<file path="src/rtl/btb_pkg.sv">
// Shared types and widths for the BTB update controller.
// The BTB geometry (S_INDEX) is fixed here because the update payload struct depends on it.
package btb_pkg;

  localparam int unsigned PC_W     = 32;
  localparam int unsigned S_INDEX  = 3;
  localparam int unsigned NUM_SETS = 2 ** S_INDEX;
  localparam int unsigned IDX_LSB  = 2;
  localparam int unsigned TAG_W    = PC_W - S_INDEX - IDX_LSB;

  typedef struct packed {
    logic [TAG_W-1:0]   tag;
    logic [S_INDEX-1:0] index;
    logic [PC_W-1:0]    target;
  } btb_upd_t;

  typedef enum logic {
    INIT = 1'b0,
    RUN  = 1'b1
  } ctrl_state_e;

  // Split a branch PC into BTB index/tag; pc[1:0] is dropped.
  function automatic btb_upd_t make_upd(input logic [PC_W-1:0] pc,
                                        input logic [PC_W-1:0] target);
    btb_upd_t u;
    u.tag    = pc[PC_W-1 -: TAG_W];
    u.index  = pc[IDX_LSB +: S_INDEX];
    u.target = target;
    return u;
  endfunction

endpackage

</file>
<file path="src/rtl/upd_fifo.sv">
// Synchronous FIFO of BTB updates with occupancy count and synchronous clear.
// Storage is not reset; only pointers and count are.
module upd_fifo
  import btb_pkg::*;
#(
  parameter  int unsigned DEPTH = 4,
  localparam int unsigned PTR_W = (DEPTH > 1) ? $clog2(DEPTH) : 1,
  localparam int unsigned CNT_W = $clog2(DEPTH + 1)
) (
  input  logic             clk,
  input  logic             rst_n,
  input  logic             i_clear,
  input  logic             i_push,
  input  btb_upd_t         i_data,
  input  logic             i_pop,
  output btb_upd_t         o_head,
  output logic [CNT_W-1:0] o_count
);

  btb_upd_t         r_mem [DEPTH];
  logic [PTR_W-1:0] r_wptr;
  logic [PTR_W-1:0] r_rptr;
  logic [CNT_W-1:0] r_count;
  logic             w_do_push;
  logic             w_do_pop;

  assign w_do_push = i_push && !i_clear && (r_count != CNT_W'(DEPTH));
  assign w_do_pop  = i_pop && !i_clear && (r_count != '0);

  always_ff @(posedge clk or negedge rst_n) begin
    if (!rst_n) begin
      r_wptr  <= '0;
      r_rptr  <= '0;
      r_count <= '0;
    end else if (i_clear) begin
      r_wptr  <= '0;
      r_rptr  <= '0;
      r_count <= '0;
    end else begin
      if (w_do_push) r_wptr <= r_wptr + PTR_W'(1);
      if (w_do_pop)  r_rptr <= r_rptr + PTR_W'(1);
      case ({w_do_push, w_do_pop})
        2'b10:   r_count <= r_count + CNT_W'(1);
        2'b01:   r_count <= r_count - CNT_W'(1);
        default: r_count <= r_count;
      endcase
    end
  end

  always_ff @(posedge clk) begin
    if (w_do_push) r_mem[r_wptr] <= i_data;
  end

  assign o_head  = r_mem[r_rptr];
  assign o_count = r_count;

endmodule

</file>
<file path="src/rtl/btb_update_ctrl.sv">
// Sequences all BTB writes: init/flush invalidate walk, round-robin capture of
// resolved-branch updates, and FIFO drain that yields to fetch lookups with a starvation cap.
module btb_update_ctrl
  import btb_pkg::*;
#(
  parameter int unsigned NUM_REQ      = 2,
  parameter int unsigned DEPTH        = 4,
  parameter int unsigned STARVE_LIMIT = 8
) (
  input  logic                    clk,
  input  logic                    rst,
  input  logic [NUM_REQ-1:0]      req_valid,
  output logic [NUM_REQ-1:0]      req_ready,
  input  logic [NUM_REQ*PC_W-1:0] req_pc,
  input  logic [NUM_REQ*PC_W-1:0] req_target,
  input  logic                    flush,
  input  logic                    fetch_lookup,
  output logic                    btb_load,
  output logic [S_INDEX-1:0]      btb_windex,
  output logic [TAG_W-1:0]        btb_wtag,
  output logic [PC_W-1:0]         btb_wtarget,
  output logic                    btb_wvalid,
  output logic                    busy
);

  localparam int unsigned RR_W  = (NUM_REQ > 1) ? $clog2(NUM_REQ) : 1;
  localparam int unsigned CNT_W = $clog2(DEPTH + 1);
  localparam int unsigned STV_W = $clog2(STARVE_LIMIT + 1);

  ctrl_state_e        r_state;
  ctrl_state_e        w_state_nxt;
  logic [S_INDEX-1:0] r_walk;
  logic [S_INDEX-1:0] w_walk_nxt;
  logic [STV_W-1:0]   r_starve;
  logic [STV_W-1:0]   w_starve_nxt;
  logic [RR_W-1:0]    r_rr;
  logic [RR_W-1:0]    w_rr_nxt;

  logic [PC_W-1:0]    w_pc_arr  [NUM_REQ];
  logic [PC_W-1:0]    w_tgt_arr [NUM_REQ];
  logic               w_arb_en;
  logic               w_gnt_found;
  logic [RR_W-1:0]    w_gnt_idx;
  logic [RR_W-1:0]    w_cand;
  logic [NUM_REQ-1:0] w_gnt_vec;

  logic               w_push;
  logic               w_pop;
  logic               w_clear;
  btb_upd_t           w_push_data;
  btb_upd_t           w_head;
  logic [CNT_W-1:0]   w_count;
  logic               w_full;
  logic               w_nonempty;
  logic               w_drain;

  for (genvar g = 0; g < NUM_REQ; g++) begin : g_unpack
    assign w_pc_arr[g]  = req_pc[g*PC_W +: PC_W];
    assign w_tgt_arr[g] = req_target[g*PC_W +: PC_W];
  end

  assign w_full     = (w_count == CNT_W'(DEPTH));
  assign w_nonempty = (w_count != '0);
  // Readiness looks at the pre-dequeue count: a full FIFO takes nothing even while draining.
  assign w_arb_en   = rst && (r_state == RUN) && !flush && !w_full;
  assign w_drain    = w_nonempty &&
                      (!fetch_lookup || w_full || (r_starve == STV_W'(STARVE_LIMIT)));

  // Round-robin search starting at r_rr; first valid requester wins.
  always_comb begin
    w_gnt_vec   = '0;
    w_gnt_found = 1'b0;
    w_gnt_idx   = '0;
    w_cand      = '0;
    for (int unsigned i = 0; i < NUM_REQ; i++) begin
      w_cand = RR_W'((32'(r_rr) + i) % NUM_REQ);
      if (w_arb_en && !w_gnt_found && req_valid[w_cand]) begin
        w_gnt_found = 1'b1;
        w_gnt_idx   = w_cand;
      end
    end
    if (w_gnt_found) w_gnt_vec[w_gnt_idx] = 1'b1;
  end

  assign req_ready   = w_gnt_vec;
  assign w_push_data = make_upd(w_pc_arr[w_gnt_idx], w_tgt_arr[w_gnt_idx]);
  assign busy        = !rst || (r_state == INIT);

  // Next-state and BTB write port drive.
  always_comb begin
    w_state_nxt  = r_state;
    w_walk_nxt   = r_walk;
    w_starve_nxt = r_starve;
    w_rr_nxt     = r_rr;
    w_push       = 1'b0;
    w_pop        = 1'b0;
    w_clear      = 1'b0;
    btb_load     = 1'b0;
    btb_windex   = '0;
    btb_wtag     = '0;
    btb_wtarget  = '0;
    btb_wvalid   = 1'b0;

    case (r_state)
      INIT: begin
        btb_load   = 1'b1;
        btb_windex = r_walk;
        if (flush) begin
          w_walk_nxt = '0;
        end else if (r_walk == S_INDEX'(NUM_SETS - 1)) begin
          w_walk_nxt  = '0;
          w_state_nxt = RUN;
        end else begin
          w_walk_nxt = r_walk + S_INDEX'(1);
        end
      end
      RUN: begin
        if (flush) begin
          w_clear      = 1'b1;
          w_starve_nxt = '0;
          w_walk_nxt   = '0;
          w_state_nxt  = INIT;
        end else begin
          if (w_gnt_found) begin
            w_push   = 1'b1;
            w_rr_nxt = RR_W'((32'(w_gnt_idx) + 1) % NUM_REQ);
          end
          if (w_drain) begin
            w_pop        = 1'b1;
            w_starve_nxt = '0;
            btb_load     = 1'b1;
            btb_wvalid   = 1'b1;
            btb_windex   = w_head.index;
            btb_wtag     = w_head.tag;
            btb_wtarget  = w_head.target;
          end else if (w_nonempty) begin
            if (r_starve != STV_W'(STARVE_LIMIT)) w_starve_nxt = r_starve + STV_W'(1);
          end else begin
            w_starve_nxt = '0;
          end
        end
      end
    endcase

    // Write port stays quiet while reset is asserted.
    if (!rst) begin
      btb_load    = 1'b0;
      btb_windex  = '0;
      btb_wtag    = '0;
      btb_wtarget = '0;
      btb_wvalid  = 1'b0;
    end
  end

  always_ff @(posedge clk or negedge rst) begin
    if (!rst) begin
      r_state  <= INIT;
      r_walk   <= '0;
      r_starve <= '0;
      r_rr     <= '0;
    end else begin
      r_state  <= w_state_nxt;
      r_walk   <= w_walk_nxt;
      r_starve <= w_starve_nxt;
      r_rr     <= w_rr_nxt;
    end
  end

  upd_fifo #(
    .DEPTH (DEPTH)
  ) u_fifo (
    .clk     (clk),
    .rst_n   (rst),
    .i_clear (w_clear),
    .i_push  (w_push),
    .i_data  (w_push_data),
    .i_pop   (w_pop),
    .o_head  (w_head),
    .o_count (w_count)
  );

endmodule

</file>
<file path="config.mk">
export PLATFORM = asap7
export DESIGN_NAME = btb_update_ctrl
export DESIGN_NICKNAME = d
export VERILOG_FILES = /design/src/rtl/btb_pkg.sv /design/src/rtl/upd_fifo.sv /design/src/rtl/btb_update_ctrl.sv
export SDC_FILE = /design/constraint.sdc
export NUM_CORES = 1
export LEC_CHECK = 0
export BUFFER_PORTS_ARGS = -buffer_cell BUFx2_ASAP7_75t_R
export CORE_ASPECT_RATIO = 0.5
export CORE_UTILIZATION = 59
export CORNER = WC
export DETAILED_ROUTE_END_ITERATION = 8
export GPL_ROUTABILITY_DRIVEN = 0
export PLACE_DENSITY = 0.8
export SLEW_MARGIN = 30
export SYNTH_ARGS = -nofsm -noshare
export SYNTH_HDL_FRONTEND = slang
export SYNTH_SLANG_ARGS = --single-unit
export TNS_END_PERCENT = 100
</file>
<file path="constraint.sdc">
# times in ps, capacitances in fF
create_clock -name clk -period 484 [get_ports clk]
set_input_delay 24.2 -clock clk [delete_from_list [all_inputs] [get_ports clk]]
set_output_delay 24.2 -clock clk [all_outputs]
set_load 2 [all_outputs]
</file>
==> metrics.cfg, run 1 <==
[yosys]
synth-main-ff-cell=DFFHQNx1
synth.most_common_cell=NAND2x1
synth_compound_area_share_pct=27.5
synthTopCellsByArea=DFFHQNx1 36%, NAND2x1 16%, OA21x2 16%
synth-seq-cells=264
synth_xor_area_share_pct=0.320
yosys.area_share.simple_pct=21.7
synthTopCellsByCount=374 x NAND2x1, 310 x OA21x2, 248 x DFFHQNx1, 136 x INVx1, 122 x OA211x2
synth_top_area_cell=DFFHQNx1
yosysWarnings=1
synth_cells=1549
synth_comb_area_leader=compound AO/OA/AOI/OAI gates
ys_types=34
synth-adder-area-share_pct=0
async_reset_ff_share_pct=6.06
synth-seq-area-share_pct=39.1
synth.top_cell.area_share_pct=36.1
avgSynthCellArea_sq_um=0.129
syn_area_sq_um=200

[floorplanning]
rows=47
die-area_sq_um=422
initial_core_util_pct=60.6
io_pins=201
fp.dieH_microns=15.0
core-area_sq_um=330
die_w_microns=28.1

[clock_tree]
clkSinkCount=264
cts_tree=built
htreeDepth=1
clk_latency_ps=117
clock-root-buffer=BUFx8
cts_buffers=15
cts.clk_slew.worst_paths_ps=25
clockBufferDepth=3

[timing]
tns_ps=-5107
slew_violations=0
finalSetupViolCount=220
setup_slack_ps=-43.6
finalCriticalPeriod_ps=528
rsz0062_at_grt=true
finalHoldViolations=0
worst_slew_margin_rel_pct=52.8
skew_ps=10.6
clock.fmax_mhz=1900
worstMarginPinSlew_ps=151
hold-worst-slack_ps=1.98
period_share_pct=109

[global_routing]
grt_pass1_vias=13949
grt_use_total_pct=11.8
grt_max_degree=69
grt_overflow=0
grt_pass1_wl_microns=6630

[cells_and_area]
design_area_sq_um=240
area_growth_pct=20.0
antenna_cells=0
drive_gt1_share_pct=50.6
nFillCells=1507
fin_util_pct=72.7
nets=1998
final_cells=1988

[pwr]
p_per_area_nw_per_um2=4840
peakVddDrop_mv=2.67
p_total_mw=1.16
power_leakage_nw=3640

[worst_setup_path]
rrSetupSlack_ps=-43
start_kind=flop
cp.required_ps=460
path_class=flop to primary output
worst-path-max-fanout=6
r2r_start=r_state$_DFF_PN0_
r2r-end=u_fifo.r_mem[1][41]$_DFFE_PP_
cp-end-kind=primary output
cp_data_arrival_time_ps=503
ff2ff_path_depth=9

[drt]
vias=15399
remaining_drc_errors=0
routed_wl_microns=4680
drt_iter0_markers=461
antenna_left=0
wire_per_inst_microns=2.35
viasPerCell=7.75
drt-pass1-iter-count=4

[hold_path]
min_path_cells=4
min_from=req_pc[56]
holdPathEnd=u_fifo.r_mem[3][54]$_DFFE_PP_
min_path_type=input pin to flop

[placement]
io_buffers=196
placed_area_sq_um=208
dpl.cell_count=1795
place_ws_ps=9.21
dp_hpwl_microns=2670

[flow_run]
drv_cap=0

[outcome]
status=finished, violations left
violations=setup timing

worst max-delay path: stages, from the launching register on:
cell,delay [ps]
DFFASRHQNx1,95
BUFx3,41
AND2x4,34
OR2x2,40
AND3x4,54
BUFx6f,39
AO32x1,47
BUFx3,32
power by group:
group          internal, mW  switching, mW  total, mW  leakage, nW
Sequential            0.541         0.0259      0.568          862
Clock                 0.166          0.177      0.343          111
Combinational         0.129          0.120      0.251         2670
state kept, by name, summed over array words and instances, names as in the netlist:
signal          cells
u_fifo.r_mem      248
r_starve            4
r_walk              3
u_fifo.o_count      3
u_fifo.r_rptr       2
u_fifo.r_wptr       2
r_rr                1
r_state             1
routing by layer:
metal	GRT usage (%)	routed length, microns	vias to the layer above
M1	-	-	5808
M2	25.7	1570	8288
M3	25.5	2360	1091
M4	2.12	539	212
M5	3.52	214	0
M6	0	0	0
M7	0	0	-
how the worst max path moves through the flow:
stage / startpoint / endpoint / slack, ps
after global routing: u_fifo.o_count[0]$_DFFE_PN0P_ / btb_windex[0] / -54
final: u_fifo.o_count[0]$_DFFE_PN0P_ / btb_windex[1] / -44
after floorplan: r_state$_DFF_PN0_ / u_fifo.r_mem[0][53]$_DFFE_PP_ / 49
after detailed placement: r_state$_DFF_PN0_ / u_fifo.r_mem[0][11]$_DFFE_PP_ / 9
after global placement: r_state$_DFF_PN0_ / u_fifo.r_mem[0][8]$_DFFE_PP_ / 16
after CTS: r_starve[2]$_DFFE_PN0P_ / btb_wtarget[15] / -40
final cells by class:
cell class                 instances  area [sq um]  area share (%)
sequential                       264          78.4            32.6
clock buffer                      19          4.80            2.00
timing repair buffer             418          44.4            18.5
clock inverter                     4         0.700           0.291
tap                              118          3.44            1.43
tie                               16         0.700           0.291
multi-input combinational       1011           102            42.3
inverter                         138          6.12            2.55
what timing repair did:
| item | in CTS | in global routing |
|---|---|---|
| setup endpoints to repair | 66 | 289 |
| endpoints found under the hold margin | 274 | 16 |
| resized for setup | 126 | 198 |
| cloned | 5 | 24 |
| pin swaps | 5 | 11 |
| setup buffers | 15 | 34 |
| hold buffers | 88 | 6 |
kinds of logic after synthesis:
kind of cell / Yosys count
buffers and inverters: 273
other: 1
xor gates and xnor gates: 4
AOI/OAI and AO/OA: 526
DFF: 264
and+or+nand+nor: 481
placed cells by master, fill, tap and decap left out, types with 3 or more instances in the layout:
cell type,n
OR2x2,8
AND4x1,64
AOI21x1,3
AND3x1,7
INVx1,134
BUFx6f,72
OR3x1,3
AND2x2,9
DFFASRHQNx1,16
DFFHQNx1,248
BUFx16f,13
BUFx10,5
NAND2x1,340
BUFx8,3
BUFx4,6
XNOR2x2,4
INVx3,3
OAI21x1,6
BUFx2,268
BUFx4f,8
BUFx3,24
AO32x1,4
OA21x2,310
TIEHIx1,16
NOR2x1,4
BUFx12f,37
OA211x2,122
AO21x1,74
NAND2x2,34
Note: power is estimated with default switching activity, not from simulation.
==> run 2, diff against run 1 <==
--- a/config.mk
+++ b/config.mk
@@ -7,11 +7,11 @@
 export LEC_CHECK = 0
 export BUFFER_PORTS_ARGS = -buffer_cell BUFx2_ASAP7_75t_R
 export CORE_ASPECT_RATIO = 0.5
-export CORE_UTILIZATION = 59
+export CORE_UTILIZATION = 53
 export CORNER = WC
 export DETAILED_ROUTE_END_ITERATION = 8
 export GPL_ROUTABILITY_DRIVEN = 0
-export PLACE_DENSITY = 0.8
+export PLACE_DENSITY = 0.75
 export SLEW_MARGIN = 30
 export SYNTH_ARGS = -nofsm -noshare
 export SYNTH_HDL_FRONTEND = slang
==> constraint.sdc (replaced) <==
# times in ps, capacitances in fF
create_clock -name clk -period 430 [get_ports clk]
set_input_delay 21.5 -clock clk [delete_from_list [all_inputs] [get_ports clk]]
set_output_delay 21.5 -clock clk [all_outputs]
set_load 2 [all_outputs]
==> metrics.cfg, run 2 (synthesis gave the netlist of run 1 again) <==
[outcome]
status=finished, violations left
violations=setup timing

[cells_and_area]
final_cells=2096
drive_gt1_share_pct=62.4
layout_commonest_cell=OA21x2
nets=2095
area_growth_pct=32.8
fin_util_pct=71.8
largest_register_ff_count=248
final_cell_mix=310 x OA21x2, 298 x BUFx2, 248 x DFFHQNx1
design_area_sq_um=266
antenna_cells=0
top_register=u_fifo.r_mem
top_regs=u_fifo.r_mem x248, r_starve x4

[hold_path]
min_from=req_pc[38]
holdPathEnd=u_fifo.r_mem[0][36]$_DFFE_PP_
min_path_type=input pin to flop
min_path_cells=4

[placement]
dp_hpwl_microns=2840
place_ws_ps=-3.24
dpl.cell_count=1842
io_buffers=196
placed_area_sq_um=213

[clock_tree]
clk_latency_ps=123
clockBufferDepth=3
cts.clk_slew.worst_paths_ps=27
clkSinkCount=264
cts_buffers=15
htreeDepth=1
clock-root-buffer=BUFx8
cts_tree=built

[floorplanning]
die_w_microns=29.5
initial_core_util_pct=54.1
fp.dieH_microns=15.7
io_pins=201
core-area_sq_um=370
die-area_sq_um=464
rows=50

[global_routing]
grt_max_degree=50
grt_pass1_wl_microns=7190
grt_use_total_pct=11.8
grt_pass1_vias=14691
grt_overflow=0

[timing]
hold-worst-slack_ps=1.80
finalHoldViolations=0
tns_ps=-22458
clock.fmax_mhz=1890
setup_slack_ps=-98.0
finalCriticalPeriod_ps=528
slew_violations=0
worst_slew_margin_rel_pct=60.9
worstMarginPinSlew_ps=125
period_share_pct=123
finalSetupViolCount=315
skew_ps=14.1
rsz0062_at_grt=true

[worst_setup_path]
r2r_start=r_state$_DFF_PN0_
cp-end-kind=flop
crit_buf_inv=5
path_cells=BUFx3 -> OR3x1 -> BUFx3 -> OR5x2 -> BUFx3 -> BUFx6f -> BUFx12f -> NAND2x1 -> OA21x2
cp.required_ps=532
cpMostUsedCell=BUFx3
path_class=flop to flop
start_kind=flop
crit_family=buffers and inverters
slowest_stage=OR5x2
worst-path-max-fanout=6
rrSetupSlack_ps=-98
ff2ff_path_depth=9
r2r-end=u_fifo.r_mem[3][61]$_DFFE_PP_
slowest_delay_ps=110
cp_data_arrival_time_ps=630

[drt]
antenna_left=0
viasPerCell=7.61
remaining_drc_errors=0
wire_per_inst_microns=2.46
routed_wl_microns=5160
vias=15955
drt_iter0_markers=237
drt-pass1-iter-count=4

[pwr]
p_per_area_nw_per_um2=5080
p_total_mw=1.35
power_leakage_nw=4240
peakVddDrop_mv=4.73

[flow_run]
drv_cap=0

[run 2: worst reg2reg max path: cells and delay by family, from the launching register on]
family          cells  stage delay (ps)
buf+inv             5              193
simple gates        3              177
flops               1              103
compound gates      1               34
[run 2: worst max-delay path by stage]
stage	startpoint	depth (start not counted)	slack, ps	end
after floorplan	u_fifo.o_count[0]$_DFFE_PN0P_	7	-3	u_fifo.r_mem[0][32]$_DFFE_PP_
after global placement	r_state$_DFF_PN0_	6	3	u_fifo.r_mem[1][56]$_DFFE_PP_
after detailed placement	r_state$_DFF_PN0_	6	-3	u_fifo.r_mem[2][12]$_DFFE_PP_
after CTS	r_starve[2]$_DFFE_PN0P_	7	-95	btb_wtarget[27]
after global routing	r_starve[2]$_DFFE_PN0P_	7	-111	btb_windex[0]
final	r_state$_DFF_PN0_	9	-98	u_fifo.r_mem[3][61]$_DFFE_PP_
[run 2: area by class of cell]
class                           count  area (sq um)
Fill cell                        1594           104
Multi-Input combinational cell   1011           112
Inverter                          138          6.11
Clock inverter                      3         0.321
Clock buffer                       23          5.31
Tie cell                           16         0.700
Sequential cell                   264          78.4
Tap cell                          126          3.67
Timing Repair Buffer              515          59.2
[run 2: timing repair]
action | in CTS | in global routing
gates resized for setup | 189 | 402
hold buffers | 124 | 4
setup buffers | 18 | 22
endpoints found under the hold margin | 276 | 7
setup endpoints to repair | 142 | 317
pin swaps | 6 | 14
cloned | 25 | 38
[run 2: report_power, final]
group | internal, mW | switching, mW
clock | 0.201 | 0.201
combinational | 0.163 | 0.137
sequential | 0.609 | 0.0372
[run 2: routing by layer]
| layer | GRT usage [%] | wire (microns) | vias to the layer above |
|---|---|---|---|
| M4 | 1.89 | 555 | 211 |
| M5 | 2.67 | 193 | 0 |
| M3 | 25.8 | 2650 | 1133 |
| M7 | 0 | 0 | - |
| M1 | - | - | 6006 |
| M6 | 0 | 0 | 0 |
| M2 | 26.6 | 1760 | 8605 |
==> run 3, diff against run 2 <==
--- a/config.mk
+++ b/config.mk
@@ -6,7 +6,7 @@
 export NUM_CORES = 1
 export LEC_CHECK = 0
 export BUFFER_PORTS_ARGS = -buffer_cell BUFx2_ASAP7_75t_R
-export CORE_ASPECT_RATIO = 0.5
+export CORE_ASPECT_RATIO = 0.9
 export CORE_UTILIZATION = 53
 export CORNER = WC
 export DETAILED_ROUTE_END_ITERATION = 8
@@ -15,5 +15,7 @@
 export SLEW_MARGIN = 30
 export SYNTH_ARGS = -nofsm -noshare
 export SYNTH_HDL_FRONTEND = slang
+export SYNTH_HIERARCHICAL = 1
+export SYNTH_MINIMUM_KEEP_SIZE = 0
 export SYNTH_SLANG_ARGS = --single-unit
 export TNS_END_PERCENT = 100
==> metrics.cfg, run 3 <==
[pwr]
p_total_mw=1.55
p_sw_mw=0.436
p_per_area_nw_per_um2=5600
internal-power_mw=1.11
power_frac_seq_pct=40.5
peakVddDrop_mv=3.01
swShare_pct=28.1
pwr-share-comb_pct=28.4
p_clk_share_pct=31.1
power_leakage_nw=4690

[worst_setup_path]
rrSetupSlack_ps=-105
r2r_start=u_fifo/o_count[1]$_DFFE_PN0P_
ff2ff_path_depth=12
cp-startpoint=u_fifo/o_count[1]$_DFFE_PN0P_
cp-end-kind=primary output
worst-path-max-fanout=7
slowest_delay_ps=108
path_class=flop to primary output
start_kind=flop
r2r-end=u_fifo/r_mem[2][35]$_DFFE_PP_
cp_data_arrival_time_ps=544
slowest_stage=DFFASRHQNx1
cp.required_ps=409
path_cells=INVx5 -> BUFx6f -> OAI21x1 -> AO31x2 -> AND3x4 -> BUFx12f -> BUFx12f -> AND2x4 -> BUFx6f

[drt]
routed_wl_microns=5780
drt-pass1-iter-count=4
remaining_drc_errors=0
drt_iter0_markers=355
vias=17922
wire_per_inst_microns=2.41
viasPerCell=7.49
antenna_left=0

[timing]
finalHoldViolations=0
clock.fmax_mhz=1770
setup_slack_ps=-135
finalCriticalPeriod_ps=565
period_share_pct=131
rsz0062_at_grt=true
finalSetupViolCount=323
skew_ps=8.93
slew_violations=0
worst_slew_margin_rel_pct=56.9
worstMarginPinSlew_ps=138

[global_routing]
grt_pass1_wl_microns=8470
grt_use_total_pct=13.7
grt_overflow=0
grt_max_degree=53
grt_pass1_vias=16436

[cells_and_area]
nFillCells=1690
top_register=u_fifo/r_mem
top_regs=u_fifo/r_mem x248, r_starve x4
final_cell_mix=439 x BUFx2, 248 x DFFHQNx1, 197 x INVx1
layout_commonest_cell=BUFx2
drive_gt1_share_pct=54.1
antenna_cells=0
nets=2367
regArea_sq_um=78.4
area_growth_pct=32.9
multiInputGateArea_sq_um=107
largest_register_ff_count=248

[clock_tree]
clock-root-buffer=BUFx4
cts_tree=built
clockBufferDepth=3
clk_latency_ps=138
htreeDepth=2
clkSinkCount=264
cts_buffers=34
cts.clk_slew.worst_paths_ps=23

[flow_run]
drv_cap=0

[yosys]
synth.top_cell.area_share_pct=34.7
synth_cells=1698
yosysWarnings=33
synth-seq-cells=264
synthTopCellsByArea=DFFHQNx1 35%, OA21x2 9.4%, AO21x2 8.3%
avgSynthCellArea_sq_um=0.123
synth-seq-area-share_pct=37.6
async_reset_ff_share_pct=6.06
synth_top_area_cell=DFFHQNx1
synth.most_common_cell=DFFHQNx1
syn_area_sq_um=208
synthTopCellsByCount=248 x DFFHQNx1, 200 x INVx1, 191 x OA21x2, 169 x AO21x2, 137 x OR3x1
ys_types=36
synth-main-ff-cell=DFFHQNx1

[hold_path]
min_path_type=input pin to flop
min_from=req_pc[14]
min_path_cells=5
holdPathEnd=u_fifo/r_mem[0][44]$_DFFE_PP_

[outcome]
status=finished, violations left
violations=setup timing

[floorplanning]
rows=69
io_pins=201
die-area_sq_um=476
die_w_microns=22.9
core-area_sq_um=388
initial_core_util_pct=53.6
fp.dieH_microns=20.8

[placement]
dp_hpwl_microns=3130
place_ws_ps=-75.1
io_buffers=196

==> run 3: cell types whose count changed in the layout (fill, tap and decap cells not counted), sizes merged, moves of 4 or more <==
cell,delta
NAND2,-245
AO21,+175
BUF,+159
OR3,+132
AND3,+127
OA21,-119
INV,+65
AND4,-64
AOI21,+64
AND2,+58
OA211,-56
OR2,-5
OR5,-4
==> run 3: layer usage <==
| metal | wire length [microns] | global-route usage [%] | share of wire [%] | up-vias |
|---|---|---|---|---|
| M1 | - | - | - | 6749 |
| M2 | 1990 | 31.0 | 34 | 9510 |
| M3 | 2880 | 29.1 | 50 | 1476 |
| M4 | 737 | 3.27 | 13 | 183 |
| M5 | 165 | 2.87 | 2.9 | 4 |
| M6 | 1 | 0 | 0.017 | 0 |
| M7 | 0 | 0 | 0 | - |
==> run 3: layout make-up <==
class                      instances  share of cell area (%)
clock buffer                      58                    2.98
clock inverter                     1                  0.0263
inverter                         205                    3.34
multi-input combinational       1073                    38.5
sequential                       264                    28.3
tap                              138                    1.45
tie                               16                   0.253
timing repair buffer             639                    25.1
==> run 3: worst max path at each step <==
| stage | depth (start not counted) | to | slack [ps] |
|---|---|---|---|
| 2_1_floorplan | 12 | u_fifo/r_wptr[0]$_DFFE_PN0P_ | -164 |
| 5_1_grt | 9 | btb_wtag[7] | -154 |
| 3_5_place_dp | 8 | u_fifo/r_mem[1][49]$_DFFE_PP_ | -75 |
| 3_3_place_gp | 8 | u_fifo/r_mem[1][61]$_DFFE_PP_ | -74 |
| 6_report | 9 | btb_wtag[7] | -135 |
| 4_1_cts | 9 | btb_wtag[11] | -137 |
==> run 3: timing repair <==
action                                  4_1_cts  5_1_grt
hold buffers                                230       11
cloned                                       30       15
endpoints found under the hold margin       273       11
pin swaps                                    75       65
endpoints found under the setup margin      321      322
resized for setup                           303      117
setup buffers                                32       27
==> run 3: worst max-delay path, delay by kind of cell (launching register included) <==
family	cells	cell delay (ps)
compound gates	2	65
simple gates	2	94
buf+inv	5	133
flops	1	108
==> run 3: cells by family after synthesis <==
family | share of synthesized area [%]
AOI/OAI and AO/OA | 29.4
and+or+nand+nor | 20.3
DFF | 37.6
xor gates and xnor gates | 0.462
other | 0.0420
buffers and inverters | 12.2
==> run 3: power groups by stage <==
stage                     clock network (mW)  logic, mW  registers, mW
final                                  0.482      0.440          0.628
after global routing                   0.501      0.456          0.629
after detailed placement                   0      0.390          0.646
after CTS                              0.481      0.427          0.627
after global placement                     0      0.387          0.645
after floorplan                            0      0.319          0.645
==> run 3: per-stage QoR <==
step,cells,util (%),TNS [ps],instance area [sq um],hold WS (ps)
final,2394,71.3,-28106,277,7.45
after global routing,2394,71.3,-31187,277,0.422
after CTS,2345,68.8,-27608,267,0.0724
after detailed placement,1995,57.4,-14413,223,80.7
after global placement,1995,57.4,-13505,223,79.9
after floorplan,1712,-,-40212,209,-6.75
